[src/rtl/tff_seq_ctrl_if.sv]
// ============================================================================
// Module      : tff_seq_ctrl_if
// Description : Control/status bundle between a sequence controller and the
//               T flip-flop bank it drives (commands, toggle enables, status).
// Revision    : 1.0 - initial release
// ============================================================================
`default_nettype none

interface tff_seq_ctrl_if #(
    parameter int WIDTH = 4
);
    // command and configuration
    logic             start;
    logic             stop;
    logic             pause;
    logic             dir;
    logic [WIDTH-1:0] limit;
    // bank feedback and drive
    logic [WIDTH-1:0] q;
    logic [WIDTH-1:0] t;
    logic             tff_clr;
    // status
    logic             busy;
    logic             done;
    logic             aborted;
    logic [WIDTH:0]   steps;

    // controller side
    modport slave (
        input  start, stop, pause, dir, limit, q,
        output t, tff_clr, busy, done, aborted, steps
    );

    // host/bank side
    modport master (
        output start, stop, pause, dir, limit, q,
        input  t, tff_clr, busy, done, aborted, steps
    );
endinterface

`default_nettype wire

[src/rtl/tff_seq_ctrl.sv]
// ============================================================================
// Module      : tff_seq_ctrl
// Description : Sequences a bank of WIDTH T flip-flops as an up/down counter
//               from zero to a latched limit, with pause, abort and a
//               saturating count of toggle cycles.
// Revision    : 1.0 - initial release
// ============================================================================
`default_nettype none

module tff_seq_ctrl #(
    parameter int WIDTH = 4
) (
    input  wire logic     clk,
    input  wire logic     rst,      // asynchronous, active-low
    tff_seq_ctrl_if.slave bus
);

    typedef enum logic [2:0] {
        S_IDLE  = 3'd0,
        S_CLR   = 3'd1,
        S_RUN   = 3'd2,
        S_DONE  = 3'd3,
        S_ABORT = 3'd4
    } state_t;

    localparam logic [WIDTH:0] c_STEPS_MAX = '1;

    state_t           r_state;
    logic             r_dir;
    logic [WIDTH-1:0] r_limit;
    logic [WIDTH:0]   r_steps;
    logic             r_tff_clr;
    logic             r_busy;
    logic             r_done;
    logic             r_aborted;

    // Ripple-carry style toggle chains: bit i toggles when all lower bits are
    // 1 (counting up) or all lower bits are 0 (counting down).
    logic [WIDTH-1:0] w_chain_up;
    logic [WIDTH-1:0] w_chain_dn;
    logic             w_match;
    logic             w_run_active;
    logic [WIDTH-1:0] w_t;

    assign w_chain_up[0] = 1'b1;
    assign w_chain_dn[0] = 1'b1;

    generate
        for (genvar i = 1; i < WIDTH; i++) begin : g_chain
            assign w_chain_up[i] = w_chain_up[i-1] &  bus.q[i-1];
            assign w_chain_dn[i] = w_chain_dn[i-1] & ~bus.q[i-1];
        end
    endgenerate

    assign w_match      = (bus.q == r_limit);
    // The bank only advances in RUN while not at the limit, paused or stopping.
    assign w_run_active = (r_state == S_RUN) && !w_match && !bus.pause && !bus.stop;
    assign w_t          = w_run_active ? (r_dir ? w_chain_up : w_chain_dn) : '0;

    assign bus.t       = w_t;
    assign bus.tff_clr = r_tff_clr;
    assign bus.busy    = r_busy;
    assign bus.done    = r_done;
    assign bus.aborted = r_aborted;
    assign bus.steps   = r_steps;

    // Sequencer FSM with registered status outputs and step counter.
    always_ff @(posedge clk or negedge rst) begin
        if (!rst) begin
            r_state   <= S_IDLE;
            r_dir     <= 1'b1;
            r_limit   <= '0;
            r_steps   <= '0;
            r_tff_clr <= 1'b0;
            r_busy    <= 1'b0;
            r_done    <= 1'b0;
            r_aborted <= 1'b0;
        end else begin
            r_tff_clr <= 1'b0;
            r_done    <= 1'b0;
            r_aborted <= 1'b0;
            case (r_state)
                S_IDLE: begin
                    // start wins over a simultaneous stop here
                    if (bus.start) begin
                        r_dir     <= bus.dir;
                        r_limit   <= bus.limit;
                        r_steps   <= '0;
                        r_tff_clr <= 1'b1;
                        r_busy    <= 1'b1;
                        r_state   <= S_CLR;
                    end
                end
                S_CLR: begin
                    if (bus.stop) begin
                        r_aborted <= 1'b1;
                        r_busy    <= 1'b0;
                        r_state   <= S_ABORT;
                    end else begin
                        r_state   <= S_RUN;
                    end
                end
                S_RUN: begin
                    if ((w_t != '0) && (r_steps != c_STEPS_MAX)) begin
                        r_steps <= r_steps + 1'b1;
                    end
                    if (bus.stop) begin
                        r_aborted <= 1'b1;
                        r_busy    <= 1'b0;
                        r_state   <= S_ABORT;
                    end else if (w_match) begin
                        r_done    <= 1'b1;
                        r_busy    <= 1'b0;
                        r_state   <= S_DONE;
                    end
                end
                S_DONE: begin
                    r_state <= S_IDLE;
                end
                S_ABORT: begin
                    r_state <= S_IDLE;
                end
                default: begin
                    r_busy  <= 1'b0;
                    r_state <= S_IDLE;
                end
            endcase
        end
    end

endmodule

`default_nettype wire

[src/flat_wrapper.sv]
// flat-port wrapper written by rule: the top's interface ports become plain ports
module tff_seq_ctrl_flat 
#(
    parameter int WIDTH = 4
)
  (clk, rst, bus_start, bus_stop, bus_pause, bus_dir, bus_limit, bus_q, bus_t, bus_tff_clr, bus_busy, bus_done, bus_aborted, bus_steps);
  tff_seq_ctrl_if #(.WIDTH(WIDTH)) bus_i ();
  input  wire logic clk;
  input  wire logic rst;
  input wire logic [$bits(bus_i.start)-1:0] bus_start;
  input wire logic [$bits(bus_i.stop)-1:0] bus_stop;
  input wire logic [$bits(bus_i.pause)-1:0] bus_pause;
  input wire logic [$bits(bus_i.dir)-1:0] bus_dir;
  input wire logic [$bits(bus_i.limit)-1:0] bus_limit;
  input wire logic [$bits(bus_i.q)-1:0] bus_q;
  output wire logic [$bits(bus_i.t)-1:0] bus_t;
  output wire logic [$bits(bus_i.tff_clr)-1:0] bus_tff_clr;
  output wire logic [$bits(bus_i.busy)-1:0] bus_busy;
  output wire logic [$bits(bus_i.done)-1:0] bus_done;
  output wire logic [$bits(bus_i.aborted)-1:0] bus_aborted;
  output wire logic [$bits(bus_i.steps)-1:0] bus_steps;
  assign bus_i.start = bus_start;
  assign bus_i.stop = bus_stop;
  assign bus_i.pause = bus_pause;
  assign bus_i.dir = bus_dir;
  assign bus_i.limit = bus_limit;
  assign bus_i.q = bus_q;
  assign bus_t = bus_i.t;
  assign bus_tff_clr = bus_i.tff_clr;
  assign bus_busy = bus_i.busy;
  assign bus_done = bus_i.done;
  assign bus_aborted = bus_i.aborted;
  assign bus_steps = bus_i.steps;
  tff_seq_ctrl #(.WIDTH(WIDTH)) u_core (.clk(clk), .rst(rst), .bus(bus_i));
endmodule
[config.mk]
export PLATFORM = asap7
export DESIGN_NAME = tff_seq_ctrl_flat
export DESIGN_NICKNAME = d
export VERILOG_FILES = /design/src/rtl/tff_seq_ctrl_if.sv /design/src/rtl/tff_seq_ctrl.sv /design/src/flat_wrapper.sv
export SDC_FILE = /design/constraint.sdc
export NUM_CORES = 1
export LEC_CHECK = 0
export ABC_AREA = 1
export BUFFER_PORTS_ARGS = -buffer_cell BUFx2_ASAP7_75t_R
export CAP_MARGIN = 25
export CORE_MARGIN = 2
export CORE_UTILIZATION = 58
export CORNER = WC
export DETAILED_ROUTE_END_ITERATION = 7
export PLACE_DENSITY = 0.85
export SYNTH_ARGS = -nofsm -noshare
export SYNTH_HDL_FRONTEND = slang
export SYNTH_SLANG_ARGS = --single-unit
[constraint.sdc]
# times in ps, capacitances in fF
create_clock -name clk -period 580 [get_ports clk]
set_input_delay 29 -clock clk [delete_from_list [all_inputs] [get_ports clk]]
set_output_delay 29 -clock clk [all_outputs]
set_load 0.5 [all_outputs]
# After elaboration in Yosys (flattened, before gate mapping)
# Index checks and enable logic that the tools add are counted.
[word_totals]
ff_bits = 17
latchBits = 0
mem_bits_rw = 0
mem_bits_ro = 0
in_bits = 14
n_memories = 0
[classes]
addsub = 1
multipliers = 0
n_div = 0
n_lt_le_gt_ge = 0
n_eq_ne = 10
n_shift = 0
n_mux = 22
bitwise_logic = 8
reduce_logical = 16
[op_table]
columns = ["cell", "n"]
rows = [
  ["3-bit 2-to-1 mux", 4],
  ["1-bit 2-to-1 mux", 11],
  ["5-bit 2-to-1 mux", 2],
  ["5-bit case mux with 2 select lines", 1],
  ["3-bit case mux with 3 select lines", 1],
  ["4-bit 2-to-1 mux", 2],
  ["3-bit by 2-bit equality test with 1-bit output (second input constant)", 2],
  ["2-bit != test (second input constant)", 3],
  ["5-bit by 1-bit adder with 5-bit output (second input constant)", 1],
  ["5-bit != test (second input constant)", 1],
  ["1-bit bitwise AND", 4],
  ["4-bit equality test", 1],
  ["1-bit logical AND", 4],
  ["1-bit inverter", 4],
  ["1-bit case mux with 4 select lines", 1],
  ["2-bit AND reduction", 2],
  ["4-bit AND reduction", 1],
  ["4-bit nonzero test", 1],
  ["2-bit OR reduction", 2],
  ["3-bit by 1-bit equality test with 1-bit output (second input constant)", 1],
  ["3-bit equality test (second input constant)", 1],
  ["1-bit logical NOT", 3],
  ["3-bit logical NOT", 1],
  ["3-bit by 2-bit != test with 1-bit output (second input constant)", 1],
  ["other kinds (2)", 2],
]

# Logic depth before layout (Yosys ltp)
[depth]
word_depth = 10
mapped_depth = 8
mapped_depth_nobuf = 8

# Least setup slack after synthesis
# OpenSTA, ideal clock, no wires.
[synth_path]
kind = "reg-to-reg"
start = "register u_core.r_state[2]"
end = "register u_core.r_steps[0], in the netlist u_core.bus.steps[0]"
arrival_time_ps = 338.1
t_required_ps = 542.8
slack_ps = 204.7
path_stages_with_launch = 8
synth_period_minus_slack_ps = 375.3
cell_sequence = "DFFASRHQNx1 > NAND2x2 > NOR3x1 > OAI21x1 > NOR2x2 > AOI21x1 > INVx1 > AOI21x1"
[synth_between]
elab_chain_len = 9
[synth_rtl]
columns = ["element", "line", "rtl"]
rows = [
  ["from (decl)", "tff_seq_ctrl.sv:28", "state_t r_state;"],
  ["from (signal assigned)", "tff_seq_ctrl.sv:70", "r_state <= S_IDLE;"],
  ["from (signal assigned)", "tff_seq_ctrl.sv:91", "r_state <= S_CLR;"],
  ["from (signal assigned)", "tff_seq_ctrl.sv:98", "r_state <= S_ABORT;"],
  ["3-bit by 2-bit equality test with 1-bit output", "tff_seq_ctrl.sv:57", "assign w_run_active = (r_state == S_RUN) && !w_match && !bus.pause && !bus.stop;"],
  ["1-bit logical AND (3 in a row)", "tff_seq_ctrl.sv:57", ""],
  ["via u_core.w_run_active", "tff_seq_ctrl.sv:42", "logic w_run_active;"],
  ["4-bit 2-to-1 mux", "tff_seq_ctrl.sv:58", "assign w_t = w_run_active ? (r_dir ? w_chain_up : w_chain_dn) : '0;"],
  ["4-bit nonzero test", "tff_seq_ctrl.sv:104", "if ((w_t != '0) && (r_steps != c_STEPS_MAX)) begin"],
  ["1-bit logical AND", "tff_seq_ctrl.sv:104", ""],
  ["2-bit != test (no line)", "n/a", ""],
  ["3-bit AND reduction (no line)", "n/a", ""],
  ["to (signal assigned)", "tff_seq_ctrl.sv:105", "r_steps <= r_steps + 1'b1;"],
  ["to (decl)", "tff_seq_ctrl.sv:31", "logic [WIDTH:0] r_steps;"],
]
# The timed path passes the listed nets, and every way through them passes these cells.
# A chain may end at the register's enable or synchronous reset.

# Final worst setup path
[layout_path]
start = "register u_core.r_state[2]"
end = "output bus_t[2]"
[layout_between]
elab_chain_len = 5
[layout_rtl]
columns = ["element", "line", "rtl"]
rows = [
  ["3-bit by 2-bit equality test with 1-bit output", "tff_seq_ctrl.sv:57", ""],
  ["1-bit logical AND (3 in a row)", "tff_seq_ctrl.sv:57", ""],
  ["4-bit 2-to-1 mux", "tff_seq_ctrl.sv:58", ""],
  ["to (decl)", "flat_wrapper.sv:16", "output wire logic [$bits(bus_i.t)-1:0] bus_t;"],
]
# Every way passes these cells.

==> impl_metrics.json <==
{
  "status": "finished clean",
  "vias": 1107,
  "power.internal_mw": 0.0716,
  "m3_length_um": 156,
  "layout-drive-gt1-share": 0.320,
  "antennaDiodeCount": 0,
  "grt_pass1_vias": 1086,
  "drt_iter0_markers": 8,
  "finalSetupTns_ps": 0,
  "cts_setup_buffers": 0,
  "rsz0062_at_grt": "false",
  "slowest_delay_ps": 125,
  "hp-class": "in -> reg",
  "hold_viol_final": 0,
  "row_count": 18,
  "p_sw_frac": 0.412,
  "fp.dieH_um": 9.13,
  "post_drt_wl_per_cell_um": 1.46,
  "htree_levels": 1,
  "avgSynthCellArea_sq_um": 0.132,
  "max-cap-violations": 0,
  "place_hpwl_um": 238,
  "worstPathCellList": "NAND2x2 -> NOR3x1 -> OAI21x1 -> NOR2x2 -> AND2x2 -> BUFx2",
  "area_growth_pct": 30.4,
  "yosys_warnings": 1,
  "netlist_area_sq_um": 15.2,
  "drc": 0,
  "gp_congestion": 0.515,
  "die_x_um": 9.13,
  "grt_usage": 0.0446,
  "max_slew_margin": 0.640,
  "grt_max_degree": 17,
  "p_switching_mw": 0.0502,
  "powerDensity_mw_per_mm2": 6140,
  "dpl-instance-area_sq_um": 18.7,
  "skew_ps": 6.25,
  "setup_viol": 0,
  "ys_seq_elements": 17,
  "ys.flop_type": "DFFASRHQNx1",
  "antenna_left": 0,
  "firstDrtPassIters": 3,
  "pwr-share-comb": 0.477,
  "clock_path_buffers": 2,
  "tightest_slew_ps": 115,
  "crit_fanout": 5,
  "fin_area_sq_um": 19.9,
  "overflow": 0,
  "synth.distinct_cells": 22,
  "final.setup.worst_slack_ps": 132,
  "numClockSinks": 17,
  "post-route-period-util": 0.772,
  "nets": 184,
  "fin_util": 0.814,
  "cellLeakagePower_nw": 194,
  "grt_pass1_wl_um": 488,
  "max_freq_ghz": 2.23,
  "r2r-start": "u_core.r_state[0]$_DFFE_PN0P_",
  "use_m2": 0.0861,
  "grtUsagem4": 0.0203,
  "synth-async-reset-ratio": 1.00,
  "ios": 27,
  "synth-seq-area-share": 0.423,
  "drt-total-wl_um": 300,
  "avgViaCountPerCell": 5.40,
  "dieArea_sq_um": 83.3,
  "cp.arrival_ps": 419,
  "grt_busiest_layer": "M3",
  "clkPwrFrac": 0.153,
  "min_period_ps": 448,
  "cts_tree": "done",
  "start_kind": "flop",
  "root_buffer": "BUFx2",
  "dp_slack_ps": 174,
  "slew_violations": 0,
  "use_m3": 0.0925,
  "m2_length_um": 98,
  "cp-startpoint": "u_core.r_state[2]$_DFFE_PN0P_",
  "p_seq_frac": 0.370,
  "cp-end-kind": "output port",
  "synthCells": 115,
  "core-area_sq_um": 24.4,
  "hp-start": "bus_dir",
  "cts_made_buffers": 3,
  "io_buffers": 26,
  "crit_type": "reg -> out",
  "cp_data_required_time_ps": 551,
  "initial_core_util": 0.624,
  "clkLatencyLatePin_ps": 68,
  "crit_slowest_cell": "DFFASRHQNx1",
  "cts_resized": 0,
  "ir_drop_v": 0.00350,
  "clkTransAtPathRegs_ps": 48,
  "wl_m4_um": 29
}
[area by class of cell]
class / count / area (sq um)
inverters: 22 / 0.977
flip-flops and latches: 17 / 6.44
multi-input cells: 73 / 7.61
well taps: 36 / 1.05
fillers: 118 / 4.53
clock buffers: 4 / 0.423
tie cells: 17 / 0.744
repair buffers: 36 / 2.62
[cells in the mapped netlist, drive strengths merged (2+ instances only)]
master,instances,area share
NAND2,14,0.088
NOR2,14,0.084
DFFASRHQN,17,0.42
OAI21,7,0.054
BUF,2,0.011
INV,22,0.064
OA21,3,0.020
AO21,9,0.052
XOR2,6,0.067
AOI21,3,0.023
AND3,7,0.040
NOR3,2,0.021
AND2,5,0.029
[power by group through the flow]
stage                     logic (mW)  clock network (mW)  registers [mW]
after global routing          0.0612              0.0198          0.0461
after CTS                     0.0585              0.0187          0.0452
after detailed placement      0.0573                   0          0.0459
after global placement        0.0561                   0          0.0456
after floorplan               0.0480                   0          0.0449
final                         0.0581              0.0187          0.0451
[worst max-delay path: cells and delay by family (launching register included)]
kind | cells | cell delay, ps
AO/OA/AOI/OAI | 1 | 39
flip-flops | 1 | 125
AND/OR/NAND/NOR | 4 | 158
buffers and inverters | 1 | 28
[state kept, by name, indices dropped and copies added (netlist names)]
signal / flops
u_core.bus.aborted: 1
u_core.bus.busy: 1
u_core.bus.done: 1
u_core.bus.steps: 5
u_core.bus.tff_clr: 1
u_core.r_dir: 1
u_core.r_limit: 4
u_core.r_state: 3
[metrics by stage]
stage          hold WS, ps  cells  power (mW)
2_1_floorplan        -13.8    131      0.0930
3_3_place_gp          50.9    191       0.102
3_5_place_dp          51.3    191       0.103
4_1_cts               3.63    205       0.122
5_1_grt              0.397    205       0.127
6_report              3.06    205       0.122
[per-layer routing]
layer  share of wire  vias up
M1                 -      442
M2              0.33      576
M3              0.52       66
M4             0.097       23
M5             0.047        0
M6                 0        0
M7                 0        -
[path summary, 6_finish.rpt]
kind | endpoint | slack, ps | depth (start not counted)
hold / removal | u_core.r_dir$_DFFE_PN1P_ | 3 | 3
min in group asynchronous | u_core.r_dir$_DFFE_PN1P_ | 4 | 4
setup / recovery | bus_t[2] | 132 | 6
max in group asynchronous | u_core.r_state[2]$_DFFE_PN0P_ | 478 | 5
hold reg to reg | u_core.bus.busy$_DFFE_PN0P_ | 94 | 3
setup reg to reg | u_core.bus.steps[0]$_DFFE_PN0P_ | 169 | 7
[cells in the final DEF (no fill, tap or decap)]
| master | netlist | layout |
|---|---|---|
| AND2x2 | 5 | 5 |
| AND3x1 | 7 | 7 |
| AND5x1 | 1 | 1 |
| AO21x1 | 9 | 9 |
| AO22x1 | 1 | 1 |
| AOI21x1 | 3 | 3 |
| BUFx10 | 0 | 1 |
| BUFx2 | 1 | 39 |
| DFFASRHQNx1 | 17 | 17 |
| INVx1 | 21 | 21 |
| INVx2 | 1 | 1 |
| NAND2x1 | 12 | 12 |
| NAND2x2 | 2 | 2 |
| NOR2x1 | 13 | 13 |
| NOR2x2 | 1 | 1 |
| NOR3x1 | 2 | 2 |
| OA21x2 | 3 | 3 |
| OAI21x1 | 7 | 7 |
| OR3x1 | 1 | 1 |
| TIEHIx1 | 1 | 17 |
| XOR2x1 | 4 | 4 |
| XOR2x2 | 2 | 2 |
[logic make-up (layout without fill, tap and decap cells)]
kind of cell           Yosys count  count (layout)  share of synthesized area
buffers and inverters           24              62                     0.0746
flip-flops                      17              17                      0.423
AND/OR/NAND/NOR                 44              44                      0.276
XOR/XNOR                         6               6                     0.0670
AO/OA/AOI/OAI                   23              23                      0.157
other                            1              17                    0.00287
[timing repair]
item,4_1_cts,5_1_grt
hold endpoints to repair,24,0
hold buffers,10,0
endpoints found under the setup margin,0,0
No activity file was read; power rests on OpenSTA's default activity.
